This run uses the ASAP7 PDK with modified .lib files. The gates' delay, capacitance and power values were changed, so the results differ from those of the original ASAP7. The other PDK files (.lef, .gds, wire RC) are unchanged.

===== src/rtl/proc_pkg.sv =====
// Shared processor constants: instruction types, function codes, stage classes and
// sequencer states. The control unit decodes against the same encodings.
package proc_pkg;

  // InstructionType encodings
  localparam logic [1:0] TYPE_R = 2'b00;
  localparam logic [1:0] TYPE_S = 2'b01;
  localparam logic [1:0] TYPE_I = 2'b10;
  localparam logic [1:0] TYPE_J = 2'b11;

  // FunctionCode values for the non-register instructions
  localparam logic [4:0] FC_ANDI = 5'h0c;
  localparam logic [4:0] FC_ADDI = 5'h08;
  localparam logic [4:0] FC_LW   = 5'h13;
  localparam logic [4:0] FC_SW   = 5'h15;
  localparam logic [4:0] FC_BEQ  = 5'h04;
  localparam logic [4:0] FC_J    = 5'h02;
  localparam logic [4:0] FC_JAL  = 5'h03;

  // Stage path taken by an instruction after decode
  typedef enum logic [2:0] {
    CLS_NOP    = 3'd0,
    CLS_ALU    = 3'd1,
    CLS_LOAD   = 3'd2,
    CLS_STORE  = 3'd3,
    CLS_BRANCH = 3'd4,
    CLS_JUMP   = 3'd5,
    CLS_LINK   = 3'd6
  } stage_class_e;

  // One-hot sequencer states
  typedef enum logic [7:0] {
    StIdle    = 8'b0000_0001,
    StIf      = 8'b0000_0010,
    StId      = 8'b0000_0100,
    StEx      = 8'b0000_1000,
    StMem     = 8'b0001_0000,
    StMemWait = 8'b0010_0000,
    StWb      = 8'b0100_0000,
    StFault   = 8'b1000_0000
  } seq_state_e;

  // Classes that visit the data-memory stage after EX
  function automatic logic class_uses_mem(stage_class_e cls);
    return (cls == CLS_LOAD) || (cls == CLS_STORE);
  endfunction

endpackage


===== src/rtl/stage_path_decode.sv =====
// Combinational decode of {InstructionType, FunctionCode} into the stage-path class.
// Register and S-type instructions are all ALU operations; I- and J-type rely on the
// function code, and anything unlisted is flagged illegal and treated as a NOP.
module stage_path_decode
  import proc_pkg::*;
(
  input  logic [1:0]   instr_type_i,
  input  logic [4:0]   func_code_i,
  output stage_class_e class_o,
  output logic         illegal_o
);

  // Map type/code to a path class, defaulting to an illegal NOP
  always_comb begin
    class_o   = CLS_NOP;
    illegal_o = 1'b0;
    case (instr_type_i)
      TYPE_R, TYPE_S: class_o = CLS_ALU;
      TYPE_I: begin
        case (func_code_i)
          FC_ANDI, FC_ADDI: class_o = CLS_ALU;
          FC_LW:            class_o = CLS_LOAD;
          FC_SW:            class_o = CLS_STORE;
          FC_BEQ:           class_o = CLS_BRANCH;
          default:          illegal_o = 1'b1;
        endcase
      end
      TYPE_J: begin
        case (func_code_i)
          FC_J:    class_o = CLS_JUMP;
          FC_JAL:  class_o = CLS_LINK;
          default: illegal_o = 1'b1;
        endcase
      end
      default: illegal_o = 1'b1;
    endcase
  end

endmodule


===== src/rtl/stage_sequencer.sv =====
// Multi-cycle stage sequencer. Emits one-hot stage strobes (IF/ID/EX/MEM/WB) whose path
// per instruction is chosen in ID, waits on the data-memory ready handshake with a
// timeout, and counts retired instructions.
module stage_sequencer
  import proc_pkg::*;
#(
  parameter int unsigned MEM_TIMEOUT = 16,
  parameter int unsigned CNT_W       = 16
) (
  input  logic             clock,
  input  logic             reset_n,
  input  logic             run,
  input  logic [1:0]       InstructionType,
  input  logic [4:0]       FunctionCode,
  input  logic             mem_ready,
  output logic             en_instruction_fetch,
  output logic             en_instruction_decode,
  output logic             en_execute,
  output logic             en_memory_access,
  output logic             en_write_back,
  output logic             instr_done,
  output logic             illegal_instr,
  output logic             fault,
  output logic [CNT_W-1:0] instr_count
);

  localparam int unsigned       TimerW    = $clog2(MEM_TIMEOUT + 1);
  // Timer value seen in the last permitted MEM_WAIT cycle
  localparam logic [TimerW-1:0] TimerLast = TimerW'(MEM_TIMEOUT - 1);

  seq_state_e        state_q, state_d;
  stage_class_e      class_q, class_d;
  stage_class_e      dec_class;
  logic              dec_illegal;
  logic [TimerW-1:0] timer_q, timer_d;
  logic              done;
  logic              illegal;

  stage_path_decode u_decode (
    .instr_type_i (InstructionType),
    .func_code_i  (FunctionCode),
    .class_o      (dec_class),
    .illegal_o    (dec_illegal)
  );

  // Next-state selection; done marks the last stage cycle of the current instruction
  always_comb begin
    state_d = state_q;
    class_d = class_q;
    timer_d = timer_q;
    done    = 1'b0;
    illegal = 1'b0;
    unique case (state_q)
      StIdle: begin
        if (run) state_d = StIf;
      end
      StIf: state_d = StId;
      StId: begin
        class_d = dec_class;
        illegal = dec_illegal;
        case (dec_class)
          CLS_ALU, CLS_LOAD, CLS_STORE, CLS_BRANCH: state_d = StEx;
          CLS_LINK:                                 state_d = StWb;
          default:                                  done    = 1'b1;
        endcase
      end
      StEx: begin
        if (class_q == CLS_ALU)             state_d = StWb;
        else if (class_uses_mem(class_q))   state_d = StMem;
        else                                done    = 1'b1;
      end
      StMem: begin
        if (mem_ready) begin
          if (class_q == CLS_LOAD) state_d = StWb;
          else                     done    = 1'b1;
        end else begin
          state_d = StMemWait;
          timer_d = '0;
        end
      end
      StMemWait: begin
        timer_d = timer_q + TimerW'(1);
        // A ready arriving in the final allowed cycle still completes the access
        if (mem_ready) begin
          if (class_q == CLS_LOAD) state_d = StWb;
          else                     done    = 1'b1;
        end else if (timer_q == TimerLast) begin
          state_d = StFault;
        end
      end
      StWb:    done = 1'b1;
      StFault: state_d = StFault;
      default: state_d = StIdle;
    endcase
    if (done) state_d = run ? StIf : StIdle;
  end

  // State register with strobes and fault registered from the upcoming state
  always_ff @(posedge clock or negedge reset_n) begin
    if (!reset_n) begin
      state_q               <= StIdle;
      en_instruction_fetch  <= 1'b0;
      en_instruction_decode <= 1'b0;
      en_execute            <= 1'b0;
      en_memory_access      <= 1'b0;
      en_write_back         <= 1'b0;
      fault                 <= 1'b0;
    end else begin
      state_q               <= state_d;
      en_instruction_fetch  <= (state_d == StIf);
      en_instruction_decode <= (state_d == StId);
      en_execute            <= (state_d == StEx);
      en_memory_access      <= (state_d == StMem);
      en_write_back         <= (state_d == StWb);
      fault                 <= (state_d == StFault);
    end
  end

  // Latched class, memory-wait timer and retired-instruction counter
  always_ff @(posedge clock or negedge reset_n) begin
    if (!reset_n) begin
      class_q     <= CLS_NOP;
      timer_q     <= '0;
      instr_count <= '0;
    end else begin
      class_q <= class_d;
      timer_q <= timer_d;
      if (done) instr_count <= instr_count + CNT_W'(1);
    end
  end

  assign instr_done    = done;
  assign illegal_instr = illegal;

endmodule


===== config.mk =====
export PLATFORM = asap7
export DESIGN_NAME = stage_sequencer
export DESIGN_NICKNAME = d
export VERILOG_FILES = /design/src/rtl/proc_pkg.sv /design/src/rtl/stage_path_decode.sv /design/src/rtl/stage_sequencer.sv
export SDC_FILE = /design/constraint.sdc
export NUM_CORES = 1
export LEC_CHECK = 0
export BUFFER_PORTS_ARGS = -buffer_cell BUFx2_ASAP7_75t_R
export CAP_MARGIN = 10
export CORE_ASPECT_RATIO = 0.9
export CORE_UTILIZATION = 50
export CORNER = TC
export CTS_BUF_LIST = BUFx8_ASAP7_75t_R BUFx16f_ASAP7_75t_R
export DETAILED_ROUTE_END_ITERATION = 6
export PLACE_DENSITY = 0.77
export SYNTH_ARGS = -nofsm -noshare
export SYNTH_HDL_FRONTEND = slang
export SYNTH_SLANG_ARGS = --single-unit
export TC_NLDM_LIB_FILES = /design/modified/asap7sc7p5t_AO_RVT_TT_nldm_211120.lib /design/modified/asap7sc7p5t_INVBUF_RVT_TT_nldm_220122.lib /design/modified/asap7sc7p5t_OA_RVT_TT_nldm_211120.lib /design/modified/asap7sc7p5t_SIMPLE_RVT_TT_nldm_211120.lib /design/modified/asap7sc7p5t_SEQ_RVT_TT_nldm_220123.lib

===== constraint.sdc =====
# times in ps, capacitances in fF
create_clock -name clock -period 320 [get_ports clock]
set_input_delay 48 -clock clock [delete_from_list [all_inputs] [get_ports clock]]
set_output_delay 48 -clock clock [all_outputs]
set_load 2 [all_outputs]

===== asap7_excerpts/config.mk =====
# From asap7/config.mk (excerpt)
# The design's config.mk overrides what is set with ?=.
export DONT_USE_CELLS          = *x1p*_ASAP7* *xp*_ASAP7*
export DONT_USE_CELLS          += SDF* ICG*
export MIN_ROUTING_LAYER       ?= M2
export MIN_CLK_ROUTING_LAYER   ?= M4
export MAX_ROUTING_LAYER       ?= M7

===== asap7_excerpts/tech.lef =====
# From asap7/lef/asap7_tech_1x_201209.lef (excerpt)
LAYER M1
  TYPE ROUTING ;
  DIRECTION VERTICAL ;
  PITCH 0.036 ;
  WIDTH 0.018 ;
END M1
LAYER M2
  TYPE ROUTING ;
  DIRECTION HORIZONTAL ;
  WIDTH 0.018 ;
  PITCH 0.045 0.036 ;
END M2
LAYER M3
  TYPE ROUTING ;
  DIRECTION VERTICAL ;
  PITCH 0.036 ;
  WIDTH 0.018 ;
END M3
LAYER M4
  TYPE ROUTING ;
  DIRECTION HORIZONTAL ;
  PITCH 0.048 ;
  WIDTH 0.024 ;
END M4
LAYER M5
  TYPE ROUTING ;
  DIRECTION VERTICAL ;
  PITCH 0.048 ;
  WIDTH 0.024 ;
END M5
LAYER M6
  TYPE ROUTING ;
  DIRECTION HORIZONTAL ;
  PITCH 0.064 ;
  WIDTH 0.032 ;
END M6
LAYER M7
  TYPE ROUTING ;
  DIRECTION VERTICAL ;
  PITCH 0.064 ;
  WIDTH 0.032 ;
  TYPE ROUTING ;
  DIRECTION VERTICAL ;
END M7
# From asap7/lef/asap7sc7p5t_28_R_1x_220121a.lef (excerpt)
SITE asap7sc7p5t
  CLASS CORE ;
  SIZE 0.054 BY 0.270 ;
END asap7sc7p5t

===== asap7_excerpts/setRC.tcl =====
# From asap7/setRC.tcl (excerpt)
# Resistance in kohm and capacitance in fF, per um of wire. Final timing uses extracted values instead.
set_layer_rc -layer M2 -resistance 4.62311E-02 -capacitance 1.84542E-01
set_layer_rc -layer M3 -resistance 3.63251E-02 -capacitance 1.53955E-01
set_layer_rc -layer M4 -resistance 2.03083E-02 -capacitance 1.89434E-01
set_layer_rc -layer M5 -resistance 1.93005E-02 -capacitance 1.71593E-01
set_layer_rc -layer M6 -resistance 1.18619E-02 -capacitance 1.76146E-01
set_layer_rc -layer M7 -resistance 1.25311E-02 -capacitance 1.47030E-01
set_wire_rc -signal -resistance 3.23151E-02 -capacitance 1.73323E-01
set_wire_rc -clock -resistance 5.13971E-02 -capacitance 1.44549E-01

===== asap7_excerpts/modified/cells.lib =====
/* Modified .lib (not the original ASAP7 values) */
/* Excerpt of the modified library that the flow read. Cells: for some kinds of gate, the type with
   the most instances after synthesis. Some cells of the worst setup path after layout are included.
   Some of that path's arcs have their delay table, with only the index points near the path's slews
   and loads. Further tables are examples, with their first few index points only. All files have
   the units and conditions of the first. Everything else is left out. */
/* /design/modified/asap7sc7p5t_AO_RVT_TT_nldm_211120.lib (modified) */
library (asap7sc7p5t_AO_RVT_TT_nldm_211120) {
  delay_model : table_lookup;
  capacitive_load_unit (1,ff);
  leakage_power_unit : "1pW";
  time_unit : "1ps";
  voltage_unit : "1V";
  input_threshold_pct_fall : 50;
  input_threshold_pct_rise : 50;
  nom_voltage : 0.7;
  output_threshold_pct_fall : 50;
  output_threshold_pct_rise : 50;
  slew_lower_threshold_pct_fall : 10;
  slew_lower_threshold_pct_rise : 10;
  slew_upper_threshold_pct_fall : 90;
  slew_upper_threshold_pct_rise : 90;
  lu_table_template (delay_template_7x7_x1) {
    variable_1 : input_net_transition;
    variable_2 : total_output_net_capacitance;
  }
  cell (AO21x1_ASAP7_75t_R) {
    area : 0.08748;
    leakage_power () {
      value : 179.573;
    }
    pin (Y) {
      direction : output;
      function : "(A1 * A2) + (B)";
      max_capacitance : 46.08;
      timing () {
        related_pin : "A2";
        timing_sense : positive_unate;
        timing_type : combinational;
        cell_rise (delay_template_7x7_x1) {
          index_1 ("10, 20, 40");
          index_2 ("0.72, 1.44, 2.88");
          values ( \
            "17.2294, 20.3264, 25.9726", \
            "19.9497, 23.0354, 28.7059", \
            "23.7201, 26.8871, 32.7028" \
          );
        }
      }
    }
    pin (A1) {
      direction : input;
      capacitance : 0.589387;
      rise_capacitance : 0.589387;
      fall_capacitance : 0.580328;
    }
    pin (A2) {
      direction : input;
      capacitance : 0.604221;
      rise_capacitance : 0.604221;
      fall_capacitance : 0.603787;
    }
    pin (B) {
      direction : input;
      capacitance : 0.604981;
      rise_capacitance : 0.598381;
      fall_capacitance : 0.604981;
    }
  }
}
/* /design/modified/asap7sc7p5t_INVBUF_RVT_TT_nldm_220122.lib (modified) */
library (asap7sc7p5t_INVBUF_RVT_TT_nldm_211120) {
  lu_table_template (delay_template_7x7_x1) {
    variable_1 : input_net_transition;
    variable_2 : total_output_net_capacitance;
  }
  power_lut_template (power_template_7x7_x1) {
    variable_1 : input_transition_time;
    variable_2 : total_output_net_capacitance;
  }
  cell (BUFx6f_ASAP7_75t_R) {
    area : 0.1458;
    leakage_power () {
      value : 372.438;
    }
    pin (Y) {
      direction : output;
      function : "A";
      max_capacitance : 184.32;
      timing () {
        related_pin : "A";
        timing_sense : positive_unate;
        timing_type : combinational;
        cell_rise (delay_template_7x7_x1) {
          index_1 ("10, 20, 40");
          index_2 ("2.88, 5.76, 11.52");
          values ( \
            "17.0767, 19.5899, 24.0188", \
            "20.5145, 23.0175, 27.428", \
            "25.6987, 28.2783, 32.7373" \
          );
        }
      }
    }
    pin (A) {
      direction : input;
      capacitance : 1.1307;
      rise_capacitance : 1.12959;
      fall_capacitance : 1.1307;
    }
  }
  cell (INVx1_ASAP7_75t_R) {
    area : 0.04374;
    leakage_power () {
      value : 88.5047;
    }
    pin (Y) {
      direction : output;
      function : "!A";
      max_capacitance : 46.08;
      internal_power () {
        related_pin : "A";
        rise_power (power_template_7x7_x1) {
          index_1 ("5, 10, 20");
          index_2 ("0.72, 1.44");
          values ( \
            "0.132518, 0.135985", \
            "0.126698, 0.129969", \
            "0.124658, 0.126726" \
          );
        }
      }
    }
    pin (A) {
      direction : input;
      capacitance : 0.539337;
      rise_capacitance : 0.539337;
      fall_capacitance : 0.539093;
    }
  }
  cell (INVx4_ASAP7_75t_R) {
    area : 0.08748;
    pin (Y) {
      direction : output;
      function : "!A";
      max_capacitance : 184.32;
      timing () {
        related_pin : "A";
        timing_sense : negative_unate;
        timing_type : combinational;
        cell_rise (delay_template_7x7_x1) {
          index_1 ("5, 10, 20");
          index_2 ("2.88, 5.76, 11.52");
          values ( \
            "8.32362, 12.055, 19.456", \
            "10.6318, 14.3543, 21.6517", \
            "14.1498, 18.986, 26.6224" \
          );
        }
      }
    }
    pin (A) {
      direction : input;
      capacitance : 2.03271;
      rise_capacitance : 2.03241;
      fall_capacitance : 2.03271;
    }
  }
}
/* /design/modified/asap7sc7p5t_OA_RVT_TT_nldm_211120.lib (modified) */
library (asap7sc7p5t_OA_RVT_TT_nldm_211120) {
  lu_table_template (delay_template_7x7_x1) {
    variable_1 : input_net_transition;
    variable_2 : total_output_net_capacitance;
  }
  cell (OAI21x1_ASAP7_75t_R) {
    area : 0.11664;
    leakage_power () {
      value : 229.739;
    }
    pin (Y) {
      direction : output;
      function : "(!A1 * !A2) + (!B)";
      max_capacitance : 46.08;
      timing () {
        related_pin : "A1";
        timing_sense : negative_unate;
        timing_type : combinational;
        cell_rise (delay_template_7x7_x1) {
          index_1 ("5, 10, 20");
          index_2 ("0.72, 1.44");
          values ( \
            "7.85202, 10.0179", \
            "9.00494, 11.1925", \
            "11.3964, 13.6975" \
          );
        }
      }
    }
    pin (A1) {
      direction : input;
      capacitance : 1.33488;
      rise_capacitance : 1.33488;
      fall_capacitance : 1.31646;
    }
    pin (A2) {
      direction : input;
      capacitance : 1.143;
      rise_capacitance : 1.143;
      fall_capacitance : 1.14291;
    }
    pin (B) {
      direction : input;
      capacitance : 1.50083;
      rise_capacitance : 1.49826;
      fall_capacitance : 1.50083;
    }
  }
}
/* /design/modified/asap7sc7p5t_SIMPLE_RVT_TT_nldm_211120.lib (modified) */
library (asap7sc7p5t_SIMPLE_RVT_TT_nldm_211120) {
  lu_table_template (delay_template_7x7_x1) {
    variable_1 : input_net_transition;
    variable_2 : total_output_net_capacitance;
  }
  power_lut_template (power_template_7x7_x1) {
    variable_1 : input_transition_time;
    variable_2 : total_output_net_capacitance;
  }
  cell (AND2x2_ASAP7_75t_R) {
    area : 0.08748;
    leakage_power () {
      value : 260.628;
    }
    pin (Y) {
      direction : output;
      function : "(A * B)";
      max_capacitance : 92.16;
    }
    pin (A) {
      direction : input;
      capacitance : 0.526825;
      rise_capacitance : 0.526825;
      fall_capacitance : 0.512412;
    }
    pin (B) {
      direction : input;
      capacitance : 0.573691;
      rise_capacitance : 0.573367;
      fall_capacitance : 0.573691;
    }
  }
  cell (AND4x2_ASAP7_75t_R) {
    area : 0.11664;
    pin (Y) {
      direction : output;
      function : "(A * B * C * D)";
      max_capacitance : 92.16;
      timing () {
        related_pin : "B";
        timing_sense : positive_unate;
        timing_type : combinational;
        cell_rise (delay_template_7x7_x1) {
          index_1 ("20, 40");
          index_2 ("2.88, 5.76, 11.52");
          values ( \
            "29.1873, 34.4823, 43.4781", \
            "32.4755, 37.7253, 46.7142" \
          );
        }
      }
    }
    pin (A) {
      direction : input;
      capacitance : 0.647571;
      rise_capacitance : 0.646516;
      fall_capacitance : 0.647571;
    }
    pin (B) {
      direction : input;
      capacitance : 0.600759;
      rise_capacitance : 0.600759;
      fall_capacitance : 0.588842;
    }
    pin (C) {
      direction : input;
      capacitance : 0.598064;
      rise_capacitance : 0.598064;
      fall_capacitance : 0.584713;
    }
    pin (D) {
      direction : input;
      capacitance : 0.616739;
      rise_capacitance : 0.616739;
      fall_capacitance : 0.60291;
    }
  }
  cell (NAND2x1_ASAP7_75t_R) {
    area : 0.08748;
    leakage_power () {
      value : 87.5861;
    }
    pin (Y) {
      direction : output;
      function : "(!A) + (!B)";
      max_capacitance : 46.08;
      timing () {
        related_pin : "A";
        timing_sense : negative_unate;
        timing_type : combinational;
        cell_rise (delay_template_7x7_x1) {
          index_1 ("5, 10");
          index_2 ("0.72, 1.44");
          values ( \
            "10.1696, 13.0745", \
            "11.8506, 14.8509" \
          );
        }
      }
    }
    pin (A) {
      direction : input;
      capacitance : 0.990183;
      rise_capacitance : 0.990183;
      fall_capacitance : 0.953971;
    }
    pin (B) {
      direction : input;
      capacitance : 0.990331;
      rise_capacitance : 0.988843;
      fall_capacitance : 0.990331;
    }
  }
  cell (NOR2x1_ASAP7_75t_R) {
    area : 0.08748;
    leakage_power () {
      value : 102.578;
    }
    pin (Y) {
      direction : output;
      function : "(!A * !B)";
      max_capacitance : 46.08;
      timing () {
        related_pin : "A";
        timing_sense : negative_unate;
        timing_type : combinational;
        cell_rise (delay_template_7x7_x1) {
          index_1 ("5, 10, 20");
          index_2 ("0.72, 1.44");
          values ( \
            "11.7751, 15.3347", \
            "13.6828, 17.2705", \
            "16.7116, 20.7038" \
          );
        }
      }
    }
    pin (A) {
      direction : input;
      capacitance : 1.04141;
      rise_capacitance : 1.00229;
      fall_capacitance : 1.04141;
    }
    pin (B) {
      direction : input;
      capacitance : 1.05787;
      rise_capacitance : 1.05787;
      fall_capacitance : 1.0553;
    }
  }
  cell (OR3x1_ASAP7_75t_R) {
    area : 0.08748;
    leakage_power () {
      value : 168.925;
    }
    pin (Y) {
      direction : output;
      function : "(A) + (B) + (C)";
      max_capacitance : 46.08;
      timing () {
        related_pin : "A";
        timing_sense : positive_unate;
        timing_type : combinational;
        cell_rise (delay_template_7x7_x1) {
          index_1 ("5, 10");
          index_2 ("0.72, 1.44, 2.88");
          values ( \
            "13.3047, 16.365, 22.1807", \
            "14.9804, 18.0349, 23.8598" \
          );
        }
      }
    }
    pin (A) {
      direction : input;
      capacitance : 0.532358;
      rise_capacitance : 0.532358;
      fall_capacitance : 0.530471;
    }
    pin (B) {
      direction : input;
      capacitance : 0.497756;
      rise_capacitance : 0.487569;
      fall_capacitance : 0.497756;
    }
    pin (C) {
      direction : input;
      capacitance : 0.498013;
      rise_capacitance : 0.486876;
      fall_capacitance : 0.498013;
    }
  }
  cell (TIEHIx1_ASAP7_75t_R) {
    area : 0.04374;
    leakage_power () {
      value : 1.58707;
    }
    pin (H) {
      direction : output;
      function : "1";
    }
  }
  cell (XNOR2x2_ASAP7_75t_R) {
    area : 0.16038;
    leakage_power () {
      value : 288.575;
    }
    pin (Y) {
      direction : output;
      function : "(A * B) + (!A * !B)";
      max_capacitance : 92.16;
      timing () {
        related_pin : "A";
        timing_sense : positive_unate;
        timing_type : combinational;
        when : "B";
        cell_rise (delay_template_7x7_x1) {
          index_1 ("5, 10, 20");
          index_2 ("1.44, 2.88, 5.76");
          values ( \
            "24.802, 28.9877, 36.1758", \
            "26.1096, 30.2948, 37.4844", \
            "28.6559, 32.8271, 39.99" \
          );
        }
      }
      internal_power () {
        related_pin : "B";
        when : "!A";
        rise_power (power_template_7x7_x1) {
          index_1 ("5, 10, 20");
          index_2 ("1.44, 2.88");
          values ( \
            "0.577835, 0.587084", \
            "0.573164, 0.582029", \
            "0.566284, 0.57515" \
          );
        }
      }
    }
    pin (A) {
      direction : input;
      capacitance : 0.87539;
      rise_capacitance : 0.871554;
      fall_capacitance : 0.87539;
    }
    pin (B) {
      direction : input;
      capacitance : 0.846313;
      rise_capacitance : 0.846313;
      fall_capacitance : 0.752193;
    }
  }
}
/* /design/modified/asap7sc7p5t_SEQ_RVT_TT_nldm_220123.lib (modified) */
library (asap7sc7p5t_SEQ_RVT_TT_nldm_220123) {
  lu_table_template (delay_template_7x7) {
    variable_1 : input_net_transition;
    variable_2 : total_output_net_capacitance;
  }
  power_lut_template (passive_power_template_7x1) {
    variable_1 : input_transition_time;
  }
  cell (DFFASRHQNx1_ASAP7_75t_R) {
    area : 0.37908;
    leakage_power () {
      value : 398.206;
    }
    pin (QN) {
      direction : output;
      function : "IQN";
      max_capacitance : 46.08;
      timing () {
        related_pin : "CLK";
        timing_sense : non_unate;
        timing_type : rising_edge;
        cell_rise (delay_template_7x7) {
          index_1 ("10, 20");
          index_2 ("1.44, 2.88");
          values ( \
            "50.6302, 58.0554", \
            "53.5644, 60.9817" \
          );
        }
      }
    }
    pin (CLK) {
      direction : input;
      capacitance : 0.546221;
      rise_capacitance : 0.546221;
      fall_capacitance : 0.544093;
      internal_power () {
        when : "(!D * !RESETN * !SETN * !QN)";
        rise_power (passive_power_template_7x1) {
          index_1 ("5, 10, 20");
          values ( \
            "0.248323, 0.24562, 0.241082" \
          );
        }
      }
    }
    pin (D) {
      direction : input;
      capacitance : 0.662781;
      rise_capacitance : 0.662781;
      fall_capacitance : 0.659331;
    }
    pin (RESETN) {
      direction : input;
      capacitance : 0.872952;
      rise_capacitance : 0.872952;
      fall_capacitance : 0.870042;
    }
    pin (SETN) {
      direction : input;
      capacitance : 1.27375;
      rise_capacitance : 1.27114;
      fall_capacitance : 1.27375;
    }
    ff (IQN,IQNN) {
      clear : "!SETN";
      clocked_on : "CLK";
      next_state : "!D";
      preset : "!RESETN";
    }
  }
}

Results with the modified .lib:
Cells and area after synthesis, for the excerpt's cell types
Cells by type
  INVx1: number 38, area 1.662 um^2
  DFFASRHQNx1: number 32, area 12.131 um^2
  OR3x1: number 15, area 1.312 um^2
  XNOR2x2: number 11, area 1.764 um^2
  AND2x2: number 10, area 0.875 um^2
  OAI21x1: number 8, area 0.933 um^2
  AO21x1: number 8, area 0.700 um^2
  NAND2x1: number 4, area 0.350 um^2
  NOR2x1: number 4, area 0.350 um^2
  BUFx6f: number 1, area 0.146 um^2
  INVx4: number 1, area 0.087 um^2
  TIEHIx1: number 1, area 0.044 um^2
  other types (19): number 58, area 6.503 um^2
  total: number 191, area 26.856 um^2

Cell delays on the worst setup path of the routed design
Loads are pin plus wire capacitance. Wire resistance can move a delay away from a plain table lookup.
Start of the path
  kind: reg2out
  launch clock arrival: 48.4 ps
Arc by arc
  DFFASRHQNx1: timing arc CLK -> QN, edge in and out rise -> rise, input wire delay 0.0 ps, input slew 14.9 ps, load 2.05 fF, arc delay 55.2 ps, output arrival 103.6 ps
  AND4x2: timing arc B -> Y, edge in and out rise -> rise, input wire delay 0.1 ps, input slew 28.1 ps, load 3.89 fF, arc delay 32.1 ps, output arrival 135.8 ps
  AND5x2: timing arc E -> Y, edge in and out rise -> rise, input wire delay 0.4 ps, input slew 19.9 ps, load 2.28 fF, arc delay 30.8 ps, output arrival 167.0 ps
  AO21x1: timing arc A2 -> Y, edge in and out rise -> rise, input wire delay 0.3 ps, input slew 13.9 ps, load 0.70 fF, arc delay 18.2 ps, output arrival 185.5 ps
  AO21x1: timing arc B -> Y, edge in and out rise -> rise, input wire delay 0.1 ps, input slew 10.1 ps, load 1.64 fF, arc delay 18.2 ps, output arrival 203.7 ps
  AOI21x1: timing arc B -> Y, edge in and out rise -> fall, input wire delay 0.3 ps, input slew 18.0 ps, load 1.71 fF, arc delay 12.5 ps, output arrival 216.5 ps
  BUFx3: timing arc A -> Y, edge in and out fall -> fall, input wire delay 0.2 ps, input slew 18.4 ps, load 2.87 fF, arc delay 24.5 ps, output arrival 241.2 ps
  INVx4: timing arc A -> Y, edge in and out fall -> rise, input wire delay 0.2 ps, input slew 11.9 ps, load 2.77 fF, arc delay 11.0 ps, output arrival 252.5 ps
  BUFx6f: timing arc A -> Y, edge in and out rise -> rise, input wire delay 0.3 ps, input slew 12.1 ps, load 2.16 fF, arc delay 17.1 ps, output arrival 269.9 ps
End of the path
  data arrival time: 270.2 ps
  required time: 272.0 ps
  setup slack: 1.8 ps

Results with the modified .lib:
==> metrics <==
worst hold slack=16.7 ps; dpl cells=roughly 320; fraction of registers with async set/reset=100%; total power=around 400 µW; final setup fails=0; FF/Latch Area=12.1 µm²; largest net degree at the start of global routing=20; final count of hold timing violations=0; TritonCTS clock tree=built; # nets final=295; post-route ant nets=0; Worst Tran Pin Value=101 ps; Yosys cell types=31; hold buffer count at CTS=0; FILL cells=about 280; clock insertion delay at the later pin of the skew report=49 ps; number of remaining DRC errors=0; non-filler instance count after layout=about 340; VDD IR max=between 0.003 and 0.004 V; WL/cell=between 1 and 1.5 µm; worst hold path type=in -> async; vias=about 2,000; final WL=between 400 and 500 µm; Global Route Usage Sum=under 10%; Worst Path Arrival=between 200 and 300 ps; area of the multi-input gates=~13 µm²; Synth Flop Type=DFFASRHQNx1; initial DRC count=46; area of the core=around 52 µm²; Max-Cap Viols=0; worst r2r path cells=9; root buf cell=BUFx8; Syn Area/Cell=approximately 0.14 µm²; post-synthesis cell count=between 150 and 200; io pins=35; post-synthesis sequential area ratio=about 45%; RePlAce Congestion=0.533; status=completed; CTS Buffer Depth=2; Yosys top cell area share=45.2%; Max FO, Critical Path=4; max-slew violations=0; Synth area leader=DFFASRHQNx1; HPWL after DPL=around 370 µm; Min Clock Period, post-route=roughly 320 ps; Power per Cell Area=between 10,000 and 15,000 nW/µm²; total die area=87.1 µm²; Yosys reg bits=32; Clock Sinks=32; drt first pass iters=3; Area contributors post-synth=DFFASRHQNx1 45%, XNOR2x2 6.6%, INVx1 6.2%; Setup crit end kind=primary output; clk slew on worst S/H paths=roughly 15 ps; crit path kind=reg -> out; PortBufs=34; ANT cells=0; Vias/cell=6.14; Leak=between 30 and 40 nW; vias in the first global route=~1,900; setup TNS after final layout=0 ps; first-pass GRT wire length=801 µm; total grt overflow=0; startpoint types=flop; Die Wd=9.73 µm; Initial Util=roughly 52%; max_slew headroom=between 60% and 70%; RSZ-0062 raised after global routing=yes; Util after Layout=between 60% and 70%; Cell Area, Synth=between 20 and 30 µm²; register-to-register setup slack=~4.5 ps; clk_skew=about 1.9 ps; std cell rows=25; share of cells above drive strength 1=roughly 37%; cts bufs inserted=5; CP required=272 ps; Syn-to-layout area delta=32.0%; FMAX=~3100 MHz; Synth warnings=1; die height=8.95 µm; CTS H-tree depth=2; fin crit share=99.4%
## where the power goes
part	switching (mW)	internal (mW)	leakage [nW]	total, mW
Clock	0.0442	0.0653	1.26	0.109
Combinational	0.0730	0.0895	28.0	0.163
Sequential	0.0166	0.110	7.32	0.126
Total	0.134	0.265	36.6	0.398
## layout by cell type (no fill, tap or decap)
cell type	instances
INVx4	2
NAND2x1	4
AND3x2	1
AO21x1	8
AO32x1	3
AND2x2	9
INVx1	39
OR2x2	3
BUFx6f	2
AND2x4	1
AND3x1	3
OR3x1	15
BUFx8	5
AND5x1	4
DFFASRHQNx1	32
OA211x2	2
XOR2x2	1
TIEHIx1	32
OAI21x1	8
NOR2x2	1
OA21x2	6
AND5x2	2
AND4x1	6
NOR2x1	3
BUFx2	33
AO22x1	1
XNOR2x1	2
OR5x1	4
AND4x2	1
INVx2	2
AOI21x1	3
AOI22x1	1
OR4x1	11
BUFx3	23
XNOR2x2	11
NAND3x1	1
## registers in the layout, indices dropped and copies added, names as in the netlist
name                  flops
en_instruction_fetch      1
en_write_back             1
instr_count              16
fault                     1
state_q                   5
class_q                   3
timer_q                   5
## path summary, 6_finish.rpt
check                            from                   end
setup / recovery           state_q[5]            instr_done
max in group asynchronous     reset_n            timer_q[3]
hold / removal                reset_n        instr_count[4]
setup reg to reg           state_q[5]        instr_count[9]
min in group clock                run  en_instruction_fetch
hold reg to reg            timer_q[2]            timer_q[2]
## per-stage QoR
stage	worst slack, ps	area, µm²
floorplan	3.46	28.2
global placement	12.7	33.3
detailed placement	7.08	33.3
CTS	0.0526	35.2
global route	-4.27	35.5
finish	1.79	35.5
## cells in the mapped netlist, types with 5 or more instances
master,number
OR3x1,15
AND5x1,5
OA21x2,6
OR4x1,11
INVx1,38
XNOR2x2,11
OAI21x1,8
DFFASRHQNx1,32
AO21x1,8
AND2x2,10
AND4x1,7
## critical path, stage by stage, from the launching register on
cell and delay, ps:
DFFASRHQNx1 55, AND4x2 32, AND5x2 31, AO21x1 18, AO21x1 18, AOI21x1 13
BUFx3 25, INVx4 11, BUFx6f 17
## layer usage
metal  wire (µm)  GRT usage (%)  vias up
M5            20           2.72        0
M6             0              0        0
M2           188           15.6     1117
M4            43           2.88       23
M1             -              -      808
M3           232           13.6      108
M7             0              0        -
## timing repair
action	CTS	global route
pin swaps	3	3
gates cloned	0	0
hold endpoints to repair	0	0
setup endpoints to repair	1	2
resized for setup	7	3
setup buffers	6	2
## layout make-up
class	instances	area share [%]
Clock buffer	5	2.47
Multi-Input combinational cell	115	36.3
Clock inverter	3	0.411
Tie cell	32	3.95
Timing Repair Buffer	58	13.3
Sequential cell	32	34.2
Tap cell	50	4.11
Inverter	40	5.22
## cells by family (layout without fill, tap and decap cells)
| logic type | Yosys count | in the layout | synth area share [%] |
|---|---|---|---|
| XOR/XNOR | 14 | 14 | 8.47 |
| flip-flops | 32 | 32 | 45.2 |
| AO/OA/AOI/OAI | 32 | 32 | 12.9 |
| other | 1 | 32 | 0.163 |
| buffers and inverters | 43 | 106 | 7.87 |
| AND/OR/NAND/NOR | 69 | 69 | 25.5 |
Power figures use the tool's default switching activity.
